--- config.mk ---
export PLATFORM = asap7
export DESIGN_NAME = execute_cycle_flat
export DESIGN_NICKNAME = d
export VERILOG_FILES = /design/src/rtl/execute_cycle_if.sv /design/src/rtl/execute_cycle.sv /design/src/flat_wrapper.sv
export SDC_FILE = /design/constraint.sdc
export NUM_CORES = 1
export LEC_CHECK = 0
export BUFFER_PORTS_ARGS = -buffer_cell BUFx2_ASAP7_75t_R
export CORE_UTILIZATION = 55
export CORNER = BC
export CTS_BUF_LIST = BUFx2_ASAP7_75t_R
export CTS_CLUSTER_DIAMETER = 5
export DETAILED_ROUTE_END_ITERATION = 6
export HOLD_SLACK_MARGIN = 2.0
export PLACE_DENSITY = 0.82
export SYNTH_ARGS = -nofsm -noshare
export SYNTH_HDL_FRONTEND = slang
export SYNTH_SLANG_ARGS = --single-unit
export TNS_END_PERCENT = 100
--- constraint.sdc ---
# times in ps, capacitances in fF
create_clock -name clk -period 850 [get_ports clk]
set_input_delay 42.5 -clock clk [delete_from_list [all_inputs] [get_ports clk]]
set_output_delay 42.5 -clock clk [all_outputs]
set_load 2 [all_outputs]
--- src/rtl/execute_cycle_if.sv ---
// EX-stage bundle: ID/EX inputs, forwarding selects,
// branch redirect and EX/MEM register outputs.
interface execute_cycle_if #(
    parameter int XLEN = 32
);
    // ID/EX control
    logic            regwritee;
    logic            alusrce;
    logic            memwritee;
    logic            resultsrce;
    logic            branche;
    logic [2:0]      alucontrole;
    // ID/EX data
    logic [XLEN-1:0] rd1_e;
    logic [XLEN-1:0] rd2_e;
    logic [XLEN-1:0] imm_ext_e;
    logic [4:0]      rd_e;
    logic [XLEN-1:0] pce;
    logic [XLEN-1:0] pcplus4e;
    // forwarding
    logic [XLEN-1:0] resultw;
    logic [1:0]      forwarda_e;
    logic [1:0]      forwardb_e;
    // branch redirect to fetch
    logic            pcsrce;
    logic [XLEN-1:0] pctargete;
    // EX/MEM register
    logic            regwritem;
    logic            memwritem;
    logic            resultsrcm;
    logic [4:0]      rd_m;
    logic [XLEN-1:0] pcplus4m;
    logic [XLEN-1:0] writedatam;
    logic [XLEN-1:0] aluresultm;

    modport master (
        output regwritee, alusrce, memwritee, resultsrce,
        output branche, alucontrole,
        output rd1_e, rd2_e, imm_ext_e, rd_e, pce, pcplus4e,
        output resultw, forwarda_e, forwardb_e,
        input  pcsrce, pctargete,
        input  regwritem, memwritem, resultsrcm, rd_m,
        input  pcplus4m, writedatam, aluresultm
    );

    modport slave (
        input  regwritee, alusrce, memwritee, resultsrce,
        input  branche, alucontrole,
        input  rd1_e, rd2_e, imm_ext_e, rd_e, pce, pcplus4e,
        input  resultw, forwarda_e, forwardb_e,
        output pcsrce, pctargete,
        output regwritem, memwritem, resultsrcm, rd_m,
        output pcplus4m, writedatam, aluresultm
    );
endinterface

--- src/rtl/execute_cycle.sv ---
// Execute stage: forwarding muxes, ALU, beq resolution,
// branch target and the EX/MEM pipeline register.
module execute_cycle #(
    parameter int XLEN = 32
) (
    input logic           clk,
    input logic           rst,
    execute_cycle_if.slave ex
);
    localparam logic [1:0] FWD_WB  = 2'b01;
    localparam logic [1:0] FWD_MEM = 2'b10;

    localparam logic [2:0] ALU_ADD = 3'b000;
    localparam logic [2:0] ALU_SUB = 3'b001;
    localparam logic [2:0] ALU_AND = 3'b010;
    localparam logic [2:0] ALU_OR  = 3'b011;
    localparam logic [2:0] ALU_SLT = 3'b101;

    logic [XLEN-1:0] srca;
    logic [XLEN-1:0] fwdb;
    logic [XLEN-1:0] srcb;
    logic [XLEN-1:0] alu_res;
    logic            zero;

    // operand A: 10 takes last cycle's latched ALU result
    always_comb begin
        srca = ex.rd1_e;
        unique case (ex.forwarda_e)
            FWD_WB:  srca = ex.resultw;
            FWD_MEM: srca = ex.aluresultm;
            default: srca = ex.rd1_e;
        endcase
    end

    // operand B before the immediate mux; also the store data
    always_comb begin
        fwdb = ex.rd2_e;
        unique case (ex.forwardb_e)
            FWD_WB:  fwdb = ex.resultw;
            FWD_MEM: fwdb = ex.aluresultm;
            default: fwdb = ex.rd2_e;
        endcase
    end

    assign srcb = ex.alusrce ? ex.imm_ext_e : fwdb;

    // ALU; unused codes yield zero
    always_comb begin
        alu_res = '0;
        unique case (ex.alucontrole)
            ALU_ADD: alu_res = srca + srcb;
            ALU_SUB: alu_res = srca - srcb;
            ALU_AND: alu_res = srca & srcb;
            ALU_OR:  alu_res = srca | srcb;
            ALU_SLT: alu_res[0] = $signed(srca) < $signed(srcb);
            default: alu_res = '0;
        endcase
    end

    assign zero         = (alu_res == '0);
    assign ex.pcsrce    = ex.branche & zero;
    assign ex.pctargete = ex.pce + ex.imm_ext_e;

    // EX/MEM register, loaded every cycle, cleared asynchronously
    always_ff @(posedge clk or posedge rst) begin
        if (rst) begin
            ex.regwritem  <= 1'b0;
            ex.memwritem  <= 1'b0;
            ex.resultsrcm <= 1'b0;
            ex.rd_m       <= '0;
            ex.pcplus4m   <= '0;
            ex.writedatam <= '0;
            ex.aluresultm <= '0;
        end else begin
            ex.regwritem  <= ex.regwritee;
            ex.memwritem  <= ex.memwritee;
            ex.resultsrcm <= ex.resultsrce;
            ex.rd_m       <= ex.rd_e;
            ex.pcplus4m   <= ex.pcplus4e;
            ex.writedatam <= fwdb;
            ex.aluresultm <= alu_res;
        end
    end
endmodule

--- src/flat_wrapper.sv ---
// flat-port wrapper written by rule: the top's interface ports become plain ports
module execute_cycle_flat 
#(
    parameter int XLEN = 32
)
  (clk, rst, ex_regwritee, ex_alusrce, ex_memwritee, ex_resultsrce, ex_branche, ex_alucontrole, ex_rd1_e, ex_rd2_e, ex_imm_ext_e, ex_rd_e, ex_pce, ex_pcplus4e, ex_resultw, ex_forwarda_e, ex_forwardb_e, ex_pcsrce, ex_pctargete, ex_regwritem, ex_memwritem, ex_resultsrcm, ex_rd_m, ex_pcplus4m, ex_writedatam, ex_aluresultm);
  execute_cycle_if #(.XLEN(XLEN)) ex_i ();
  input logic clk;
  input logic rst;
  input wire logic [$bits(ex_i.regwritee)-1:0] ex_regwritee;
  input wire logic [$bits(ex_i.alusrce)-1:0] ex_alusrce;
  input wire logic [$bits(ex_i.memwritee)-1:0] ex_memwritee;
  input wire logic [$bits(ex_i.resultsrce)-1:0] ex_resultsrce;
  input wire logic [$bits(ex_i.branche)-1:0] ex_branche;
  input wire logic [$bits(ex_i.alucontrole)-1:0] ex_alucontrole;
  input wire logic [$bits(ex_i.rd1_e)-1:0] ex_rd1_e;
  input wire logic [$bits(ex_i.rd2_e)-1:0] ex_rd2_e;
  input wire logic [$bits(ex_i.imm_ext_e)-1:0] ex_imm_ext_e;
  input wire logic [$bits(ex_i.rd_e)-1:0] ex_rd_e;
  input wire logic [$bits(ex_i.pce)-1:0] ex_pce;
  input wire logic [$bits(ex_i.pcplus4e)-1:0] ex_pcplus4e;
  input wire logic [$bits(ex_i.resultw)-1:0] ex_resultw;
  input wire logic [$bits(ex_i.forwarda_e)-1:0] ex_forwarda_e;
  input wire logic [$bits(ex_i.forwardb_e)-1:0] ex_forwardb_e;
  output wire logic [$bits(ex_i.pcsrce)-1:0] ex_pcsrce;
  output wire logic [$bits(ex_i.pctargete)-1:0] ex_pctargete;
  output wire logic [$bits(ex_i.regwritem)-1:0] ex_regwritem;
  output wire logic [$bits(ex_i.memwritem)-1:0] ex_memwritem;
  output wire logic [$bits(ex_i.resultsrcm)-1:0] ex_resultsrcm;
  output wire logic [$bits(ex_i.rd_m)-1:0] ex_rd_m;
  output wire logic [$bits(ex_i.pcplus4m)-1:0] ex_pcplus4m;
  output wire logic [$bits(ex_i.writedatam)-1:0] ex_writedatam;
  output wire logic [$bits(ex_i.aluresultm)-1:0] ex_aluresultm;
  assign ex_i.regwritee = ex_regwritee;
  assign ex_i.alusrce = ex_alusrce;
  assign ex_i.memwritee = ex_memwritee;
  assign ex_i.resultsrce = ex_resultsrce;
  assign ex_i.branche = ex_branche;
  assign ex_i.alucontrole = ex_alucontrole;
  assign ex_i.rd1_e = ex_rd1_e;
  assign ex_i.rd2_e = ex_rd2_e;
  assign ex_i.imm_ext_e = ex_imm_ext_e;
  assign ex_i.rd_e = ex_rd_e;
  assign ex_i.pce = ex_pce;
  assign ex_i.pcplus4e = ex_pcplus4e;
  assign ex_i.resultw = ex_resultw;
  assign ex_i.forwarda_e = ex_forwarda_e;
  assign ex_i.forwardb_e = ex_forwardb_e;
  assign ex_pcsrce = ex_i.pcsrce;
  assign ex_pctargete = ex_i.pctargete;
  assign ex_regwritem = ex_i.regwritem;
  assign ex_memwritem = ex_i.memwritem;
  assign ex_resultsrcm = ex_i.resultsrcm;
  assign ex_rd_m = ex_i.rd_m;
  assign ex_pcplus4m = ex_i.pcplus4m;
  assign ex_writedatam = ex_i.writedatam;
  assign ex_aluresultm = ex_i.aluresultm;
  execute_cycle #(.XLEN(XLEN)) u_core (.clk(clk), .rst(rst), .ex(ex_i));
endmodule
==> impl_metrics.csv, run 1 <==
group,metric,value,unit
global_routing,grt_use_m2,30.43,%
placed_design,io_buffers,347,
floorplan,dieWidth,20.83,um
drt,vias,17580,
sta,final_hold_viol_count,0,
placed_design,hpwl,4.529,mm
sta,rsz0062_at_grt,"false",
sta,finClkSkew,6.690,ps
global_routing,grt_use_total,15.82,%
cts,postCtsSetupBuffers,0,
global_routing,grt_max_degree,87,
pwr,power.density,3959,nW/um^2
placed_design,place_ws,85.94,ps
logic_synthesis,synthCells,1636,
cts,cts.sinks,104,
final_layout,drive_gt1_share,53.42,%
pwr,irDropWorstVdd,1344,uV
logic_synthesis,synthDistinctLibCells,49,
cts,post_cts_resized,0,
sta,relSlewSlack,22.58,%
sta,period_needed,777.5,ps
logic_synthesis,yosys.area_share.adder,7.751,%
final_layout,area_growth,19.81,%
worst_setup_path,cp.required,808,ps
cts,clkTransAtPathRegs,56,ps
cts,clock_latency,60,ps
pwr,intPower,0.5082,mW
sta,setup_viol,0,
sta,tns,0,ps
global_routing,grt.busiest_layer,"M3",
logic_synthesis,synth_simple_gate_area_share,25.17,%
sta,tightestPinTransition,247.7,ps
logic_synthesis,synthXorXnorAreaFrac,9.074,%
drt,first_iter_violations,429,
cts,hold_buffers,121,
logic_synthesis,synth_warnings,1,
floorplan,num_rows,69,
cts,ctsHtreeMaxLevel,3,
worst_setup_path,reg2reg_slack,422,ps
global_routing,grt_pass1_vias,16030,
floorplan,initial_core_util,55.72,%
worst_setup_path,reg2reg_to,"u_core.ex.aluresultm[28]",
final_layout,final_nets,2357,
worst_setup_path,cp-startpoint,"ex_forwarda_e[0]",
drt,drc_errors,0,
drt,drt-pass1-iter-count,5,
logic_synthesis,synth_area,195.1,sq um
global_routing,m4_usage,5.674,%
run,maxCapViolCount,0,
worst_setup_path,crit_path_max_fanout,32,
sta,timing.final.ws_setup,72.53,ps
logic_synthesis,netlist.area_leader.share,20.21,%
pwr,clkPwrFrac,12.0,%
logic_synthesis,synth_area_per_cell,0.1192,sq um
sta,slew_violations,0,
floorplan,die_area,434.0,sq um
outcome,status,"completed",
cts,cts-root-buf,"BUFx2",
logic_synthesis,yosysSeqAreaShare,20.21,%
logic_synthesis,ys_ff_latch,104,
floorplan,core_area,350.1,sq um
cts,clock_path_buffers,2,
pwr,power_frac_comb,67.5,%
global_routing,grt_overflow,0,
logic_synthesis,synth-compound-area-share,28.94,%
final_layout,final_cell_mix,"BUFx2, INVx1, NAND2x1",
final_layout,layout_commonest_cell,"BUFx2",
logic_synthesis,synth.top_cells.by_area,"DFFASRHQNx1, NAND2x1, MAJx2",
logic_synthesis,synth_largest_area_cell,"DFFASRHQNx1",
pwr,pwr-share-seq,20.5,%
drt,ant_nets,0,
worst_hold_path,hold_class,"in -> async",
floorplan,die_h,20.83,um
worst_setup_path,endpoint,"ex_pcsrce",
logic_synthesis,synth-async-reset-ratio,100.0,%
drt,wl,5.857,mm
worst_setup_path,crit_arrival,735,ps
sta,fmax,1.286,GHz
drt,vias_per_cell,7.691,
sta,fin_crit_sh,91.47,%
drt,wl_per_cell,2.563,um
pwr,p_switching,0.4169,mW
worst_setup_path,r2r_start,"u_core.ex.aluresultm[0]",
cts,numCtsBuffers,9,
worst_setup_path,ff2ff_path_depth,17,
placed_design,place_congestion,0.6463,
floorplan,ios,348,
pwr,p_leak,140.4,nW
cts,cts_tree,"done",
worst_setup_path,startpoint_type,"input pin",
logic_synthesis,ys.flop_type,"DFFASRHQNx1",
worst_setup_path,cp-end-kind,"output pin",
pwr,p_sw_share,45.06,%
logic_synthesis,synth_comb_area_leader,"compound AO/OA/AOI/OAI gates",
global_routing,grt_pass1_wl,8.626,mm
worst_setup_path,crit_type,"in -> out",
global_routing,grt_use_m3,35.29,%
final_layout,n_antenna_cell,0,
[routing by layer]
| layer | part of all wire (%) | routed length, um |
|---|---|---|
| M2 | 28 | 1646 |
| M3 | 52 | 3018 |
| M4 | 15 | 856 |
| M5 | 5.6 | 329 |
| M6 | 0 | 0 |
| M7 | 0.10 | 6 |
[power groups by stage]
stage	clock (mW)	combinational [mW]	sequential (mW)
after CTS	0.109	0.617	0.189
after floorplan	0	0.490	0.190
after global routing	0.115	0.644	0.190
after detailed placement	0	0.603	0.193
after global placement	0	0.598	0.193
final	0.111	0.624	0.190
[worst min-delay path by stage]
stage | end | slack, ps | cells after the start
2_1_floorplan | u_core.ex.memwritem | 33 | 0
3_3_place_gp | u_core.ex.rd_m[1] | 44 | 1
3_5_place_dp | u_core.ex.rd_m[0] | 44 | 1
4_1_cts | u_core.ex.writedatam[29] | 3 | 4
5_1_grt | u_core.ex.writedatam[19] | 3 | 4
6_report | u_core.ex.regwritem | 6 | 2
[state kept, by name, indices dropped and copies added (netlist names)]
register              count
u_core.ex.rd_m            5
u_core.ex.pcplus4m       32
u_core.ex.regwritem       1
u_core.ex.resultsrcm      1
u_core.ex.writedatam     32
u_core.ex.aluresultm     32
u_core.ex.memwritem       1
[critical path, cell delays in order]
cell	delay, ps
BUFx2	33
INVx1	76
OA211x2	69
AO21x1	22
XNOR2x2	31
AND4x1	32
AND2x2	20
AND5x1	32
NOR3x1	24
NOR2x1	14
AOI21x1	12
OA21x2	20
MAJx2	22
FAx1	16
OR4x1	21
OAI21x1	11
OR4x1	27
OR4x1	26
OR4x1	28
OR5x1	33
OR5x1	37
NOR3x1	13
AND5x2	30
BUFx2	16
[cell type report]
class	instances	area (sq um)
clock buffer	9	0.6561
clock inverter	7	1.648
fill	1796	116.4
inverter	228	10.09
multi-input combinational	1218	138.4
sequential	104	39.42
tap	138	4.024
tie	104	4.549
timing repair buffer	477	34.95
[Yosys cell counts, types with 2 or more instances]
cell type / number
BUFx6f: 7
BUFx2: 63
OR4x1: 12
OA211x2: 97
BUFx4f: 2
OA22x2: 3
AO21x1: 106
OR2x2: 86
XNOR2x1: 4
OR5x1: 4
AO31x2: 29
AND2x2: 108
AOI221x1: 8
AND3x1: 22
AND5x1: 3
NAND2x1: 199
AOI211x1: 3
AOI21x1: 30
NOR3x1: 6
OA31x2: 15
AO22x1: 2
OAI22x1: 6
XOR2x2: 61
AO222x2: 2
AO32x1: 6
NOR2x1: 46
AND4x1: 10
OA21x2: 79
OR3x1: 38
NAND3x1: 7
AOI22x1: 3
MAJx2: 109
AO221x1: 17
INVx1: 224
AO211x2: 9
OAI21x1: 33
FAx1: 4
XNOR2x2: 45
DFFASRHQNx1: 104
BUFx3: 12
INVx2: 2
AO21x2: 3
[through the flow]
stage	power (mW)	std cells	hold WS [ps]	area, sq um	utilization (%)
after detailed placement	0.7961	2147	43.62	222.5	63.56
after global placement	0.7906	2147	43.53	222.5	63.56
after floorplan	0.6800	1739	32.53	199.6	-
after CTS	0.9146	2284	3.233	233.6	66.73
final	0.9252	2285	5.747	233.7	66.75
after global routing	0.9499	2285	3.227	233.7	66.75
[kinds of logic (layout without fill, tap and decap cells)]
family / Yosys count / in the layout
buffers and inverters: 313 / 721
AOI/OAI and AO/OA: 453 / 453
and+or+nand+nor: 542 / 542
other: 1 / 104
xor gates and xnor gates: 110 / 110
DFF: 104 / 104
adders and majority gates: 113 / 113
Power figures use the tool's default switching activity.
==> run 2, diff against run 1 <==
--- a/config.mk
+++ b/config.mk
@@ -6,6 +6,7 @@
 export NUM_CORES = 1
 export LEC_CHECK = 0
 export BUFFER_PORTS_ARGS = -buffer_cell BUFx2_ASAP7_75t_R
+export CORE_ASPECT_RATIO = 0.7
 export CORE_UTILIZATION = 55
 export CORNER = BC
 export CTS_BUF_LIST = BUFx2_ASAP7_75t_R
==> run 2 against run 1 <==
  * Register-to-register slack worse by 2 ps
  * Clock skew is 0.20 ps higher
  * Combinational power rose by 1%
  * Largest cell class unchanged
==> impl_metrics.csv, run 2 (synthesis results as in run 1) <==
group,metric,value,unit
placed_design,hpwl,4.684,mm
final_layout,final_nets,2355,
final_layout,drive_gt1_share,53.38,%
cts,ctsHtreeMaxLevel,3,
worst_setup_path,reg2reg_slack,420,ps
sta,relSlewSlack,42.36,%
floorplan,core_area,351.8,sq um
sta,setup_viol,0,
drt,drt-pass1-iter-count,4,
worst_setup_path,crit_arrival,732,ps
pwr,p_leak,140.1,nW
placed_design,io_buffers,347,
cts,clock_latency,57,ps
floorplan,dieWidth,24.51,um
floorplan,ios,348,
worst_setup_path,path_depth,25,
sta,rsz0062_at_grt,"false",
sta,timing.final.ws_setup,75.94,ps
floorplan,num_rows,58,
cts,clock_path_buffers,2,
sta,final_hold_viol_count,0,
global_routing,grt_pass1_vias,15580,
worst_setup_path,critPathMaxStageDelay,54,ps
final_layout,final_cell_mix,"BUFx2, INVx1, NAND2x1",
pwr,clkPwrFrac,10.5,%
outcome,status,"completed",
pwr,power.density,3946,nW/um^2
pwr,intPower,0.5018,mW
final_layout,area_growth,19.08,%
global_routing,grt_use_total,15.59,%
final_layout,fillCellCount,1763,
sta,period_needed,774.1,ps
global_routing,grt_overflow,0,
worst_setup_path,crit_type,"in -> out",
worst_setup_path,endpoint,"ex_pcsrce",
drt,wl,5.961,mm
global_routing,grt_max_degree,69,
drt,vias,18130,
sta,fmax,1.292,GHz
sta,slew_violations,0,
worst_hold_path,hold_class,"in -> async",
final_layout,layout_commonest_cell,"BUFx2",
sta,finClkSkew,6.887,ps
final_layout,reg_top3,"u_core.ex.aluresultm x32, u_core.ex.pcplus4m x32, u_core.ex.writedatam x32",
worst_setup_path,startpoint_type,"input pin",
drt,first_iter_violations,417,
worst_setup_path,path_buf_inv,3,
pwr,power_frac_comb,68.9,%
pwr,pwr-share-seq,20.6,%
run,maxCapViolCount,0,
worst_setup_path,r2r_start,"u_core.ex.aluresultm[16]",
cts,clkTransAtPathRegs,43,ps
worst_setup_path,cpMaxStageDelayCell,"INVx4",
drt,wl_per_cell,2.636,um
floorplan,die_h,17.76,um
worst_setup_path,cpLargestDelayFamily,"simple AND/OR/NAND/NOR gates",
global_routing,grt_pass1_wl,8.515,mm
pwr,irDropWorstVdd,1335,uV
final_layout,final-instance-count-excl-fill,2261,
worst_setup_path,crit_top_cell,"OR4x1",
cts,cts.sinks,104,
drt,ant_nets,0,
placed_design,place_ws,98.47,ps
worst_setup_path,crit_path_max_fanout,68,
cts,numCtsBuffers,9,
worst_setup_path,cp-end-kind,"output pin",
floorplan,die_area,435.2,sq um
floorplan,initial_core_util,55.45,%
sta,fin_crit_sh,91.07,%
worst_setup_path,cp-startpoint,"ex_forwarda_e[1]",
final_layout,n_antenna_cell,0,
sta,tightestPinTransition,184.4,ps
worst_setup_path,ff2ff_path_depth,16,
cts,cts_tree,"done",
worst_setup_path,cp.required,808,ps
worst_setup_path,reg2reg_to,"u_core.ex.aluresultm[31]",
drt,vias_per_cell,8.019,
placed_design,dp_cells,2127,
drt,drc_errors,0,
sta,tns,0,ps
cts,cts-root-buf,"BUFx2",
pwr,p_sw_share,45.24,%
placed_design,place_congestion,0.6175,
pwr,p_switching,0.4146,mW
cts,postCtsSetupBuffers,0,
-- run 2: changes by cell type in the layout (fill, tap and decap cells not counted), moves of 2 or more --
cell	before	now
BUFx6f	1	3
INVx2	3	5
BUFx2	478	474
CKINVDCx8	3	0
-- run 2: repair_timing --
| item | 4_1_cts | 5_1_grt |
|---|---|---|
| resized for setup | 0 | 0 |
| hold endpoints to repair | 41 | 36 |
| hold buffers | 82 | 36 |
| endpoints found under the setup margin | 0 | 0 |
-- run 2: how the worst min path moves through the flow --
stage | slack (ps) | cells after the start | from | end
after detailed placement | 44 | 1 | ex_rd_e[1] | u_core.ex.rd_m[1]
after global placement | 44 | 1 | ex_rd_e[1] | u_core.ex.rd_m[1]
after CTS | 2 | 3 | ex_pcplus4e[2] | u_core.ex.pcplus4m[2]
final | 6 | 2 | rst | u_core.ex.pcplus4m[5]
after global routing | 2 | 3 | ex_pcplus4e[12] | u_core.ex.pcplus4m[12]
after floorplan | 33 | 0 | ex_memwritee | u_core.ex.memwritem
-- run 2: cell type report --
class / count / area (sq um) / area share, %
Clock buffer: 9 / 0.6561 / 0.2824
Clock inverter: 7 / 0.8748 / 0.3766
Inverter: 228 / 10.09 / 4.343
Multi-Input combinational cell: 1218 / 138.4 / 59.57
Sequential cell: 104 / 39.42 / 16.97
Tap cell: 116 / 3.383 / 1.456
Tie cell: 104 / 4.549 / 1.958
Timing Repair Buffer: 475 / 34.95 / 15.05
-- run 2: routing by layer --
metal | vias to the layer above | global-route usage [%] | wire, um
M1 | 6432 | - | -
M6 | 0 | 0 | 1
M5 | 4 | 4.609 | 302
M4 | 329 | 7.401 | 1245
M3 | 1958 | 26.74 | 2486
M7 | - | 0 | 0
M2 | 9409 | 38.75 | 1926
-- run 2: power by group through the flow --
stage	clock [mW]	combinational, mW	sequential, mW
2_1_floorplan	0	0.490	0.190
3_3_place_gp	0	0.603	0.192
3_5_place_dp	0	0.607	0.192
4_1_cts	0.0958	0.618	0.188
5_1_grt	0.100	0.648	0.190
6_report	0.0963	0.631	0.189
-- run 2: metrics by stage --
step	hold slack, ps	utilization, %	power, mW	instance area (sq um)
after floorplan	32.53	-	0.6800	199.6
after global placement	43.55	63.15	0.7949	222.2
after detailed placement	43.61	63.15	0.7996	222.2
after CTS	2.164	65.29	0.9013	229.7
after global routing	1.988	66.03	0.9382	232.3
final	6.044	66.03	0.9165	232.3
==> run 3, diff against run 2 <==
--- a/config.mk
+++ b/config.mk
@@ -7,14 +7,14 @@
 export LEC_CHECK = 0
 export BUFFER_PORTS_ARGS = -buffer_cell BUFx2_ASAP7_75t_R
 export CORE_ASPECT_RATIO = 0.7
-export CORE_UTILIZATION = 55
+export CORE_UTILIZATION = 62
 export CORNER = BC
 export CTS_BUF_LIST = BUFx2_ASAP7_75t_R
 export CTS_CLUSTER_DIAMETER = 5
 export DETAILED_ROUTE_END_ITERATION = 6
 export HOLD_SLACK_MARGIN = 2.0
-export PLACE_DENSITY = 0.82
+export PLACE_DENSITY = 0.9
+export SETUP_SLACK_MARGIN = 10.0
 export SYNTH_ARGS = -nofsm -noshare
 export SYNTH_HDL_FRONTEND = slang
 export SYNTH_SLANG_ARGS = --single-unit
-export TNS_END_PERCENT = 100
==> run 3 against run 2 <==
  * Routed wire length grew 3.3%
  * Clock-buffer cell count did not move
  * Sequential cell count stayed put
  * First-iteration DRC count rose by 22%
  * Highest routed layer is now M7
  * Worst hold slack worse by 2.4 ps
  * Register-to-register slack got worse by 9.9 ps
  * Combinational power about the same
  * Critical endpoint unchanged
  * Clock skew increased by 0.30 ps
  * Critical path type unchanged
==> impl_metrics.csv, run 3 (synthesis results as in run 1) <==
group,metric,value,unit
outcome,status,"completed",
floorplan,dieWidth,23.20,um
floorplan,num_rows,54,
placed_design,dp_cells,2121,
sta,tightestPinTransition,193.0,ps
global_routing,grt_overflow,0,
drt,wl,6.160,mm
global_routing,grt.busiest_layer,"M2",
worst_setup_path,crit_path_max_fanout,43,
final_layout,final_cell_mix,"BUFx2, INVx1, NAND2x1",
floorplan,die_h,16.84,um
drt,ant_nets,0,
global_routing,grt_use_m3,32.20,%
floorplan,die_area,390.7,sq um
run,maxCapViolCount,0,
drt,vias,18300,
final_layout,final-instance-count-excl-fill,2257,
cts,cts.sinks,104,
cts,clock_latency,59,ps
final_layout,drive_gt1_share,53.47,%
sta,hold_ws,3.610,ps
final_layout,area_growth,19.04,%
sta,setup_viol,0,
worst_setup_path,startpoint_type,"input pin",
global_routing,grt_use_m2,42.14,%
sta,fmax,1.325,GHz
final_layout,final_nets,2359,
drt,wl_per_cell,2.729,um
global_routing,grt_use_total,17.83,%
placed_design,hpwl,4.699,mm
sta,relSlewSlack,39.69,%
sta,finClkSkew,7.185,ps
worst_hold_path,holdPathStages,3,
sta,tns,0,ps
worst_hold_path,hold_class,"in -> reg",
sta,final_hold_viol_count,0,
floorplan,initial_core_util,63.20,%
worst_setup_path,cp.required,808,ps
global_routing,grt_max_degree,60,
floorplan,ios,348,
global_routing,grt_pass1_vias,15830,
sta,fin_crit_sh,88.79,%
final_layout,n_antenna_cell,0,
pwr,p_leak,140.2,nW
sta,rsz0062_at_grt,"false",
sta,slew_violations,0,
cts,cts_tree,"done",
drt,drt-pass1-iter-count,6,
worst_setup_path,path_depth,26,
worst_setup_path,cp-end-kind,"output pin",
pwr,power,0.9213,mW
placed_design,place_congestion,0.6707,
worst_setup_path,crit_top_cell,"OR4x1",
sta,period_needed,754.7,ps
placed_design,io_buffers,347,
drt,vias_per_cell,8.109,
drt,drc_errors,0,
worst_setup_path,critPathMaxStageDelay,45,ps
worst_setup_path,crit_type,"in -> out",
cts,numCtsBuffers,9,
worst_setup_path,path_buf_inv,4,
cts,ctsHtreeMaxLevel,3,
cts,postCtsSetupBuffers,0,
cts,clkTransAtPathRegs,46,ps
worst_setup_path,cpMaxStageDelayCell,"BUFx3",
pwr,irDropWorstVdd,1345,uV
global_routing,grt_pass1_wl,8.718,mm
final_layout,layout_commonest_cell,"BUFx2",
worst_setup_path,crit_arrival,712,ps
worst_setup_path,ff2ff_path_depth,17,
final_layout,reg_top3,"u_core.ex.aluresultm x32, u_core.ex.pcplus4m x32, u_core.ex.writedatam x32",
cts,clock_path_buffers,2,
worst_setup_path,cpLargestDelayFamily,"simple AND/OR/NAND/NOR gates",
global_routing,m4_usage,8.762,%
drt,first_iter_violations,509,
pwr,power.density,3968,nW/um^2
floorplan,core_area,308.6,sq um
cts,cts-root-buf,"BUFx2",
## run 3: cell types whose count changed in the layout (fill, tap and decap cells not counted), sizes merged
cell / previous run / this run
BUF: 484 / 488
## run 3: path summary, 6_finish.rpt
path                                                from                        to  slack (ps)
worst max-delay path                    ex_forwarda_e[1]                 ex_pcsrce          95
worst min-delay path                      ex_pcplus4e[3]     u_core.ex.pcplus4m[3]           4
worst max register to register   u_core.ex.aluresultm[0]  u_core.ex.aluresultm[28]         410
worst min register to register  u_core.ex.aluresultm[20]  u_core.ex.writedatam[20]          70
max in group asynchronous                            rst  u_core.ex.aluresultm[31]         718
min in group asynchronous                            rst   u_core.ex.writedatam[4]           9
## run 3: timing repair
item	CTS	global route
endpoints found under the hold margin	41	39
hold buffers	81	39
gates resized for setup	0	0
setup endpoints to repair	0	0
## run 3: final cells by class
type	count	area (sq um)
clock buffer	9	0.6561
inverter	228	10.09
fill	1412	76.43
tap	108	3.149
sequential	104	39.42
multi-input combinational	1218	138.4
tie	104	4.549
timing repair buffer	479	35.09
clock inverter	7	0.8748
## run 3: worst min-delay path: stages
cell,delay [ps]
BUFx2,11
BUFx2,12
BUFx2,14
## run 3: metal layers
layer	wire [um]	share of wire, %	vias to the layer above
M3	2617	42	2148
M4	1325	22	372
M2	1840	30	9315
M5	352	5.7	26
M1	-	-	6437
M6	17	0.28	4
M7	6	0.097	-
## run 3: stage by stage
step / cell area, sq um / setup WS (ps) / utilization [%]
final: 232.2 / 95.26 / 75.24
after global routing: 232.2 / 82.41 / 75.24
after CTS: 229.4 / 110.3 / 74.32
after detailed placement: 221.9 / 111.7 / 71.91
after global placement: 221.9 / 116.4 / 71.91
after floorplan: 199.6 / 236.4 / -
## run 3: power breakdown
group	switching [mW]	internal (mW)	leakage [nW]
Combinational	0.331	0.303	127
Sequential	0.0132	0.177	12.1
Clock	0.0753	0.0220	0.898
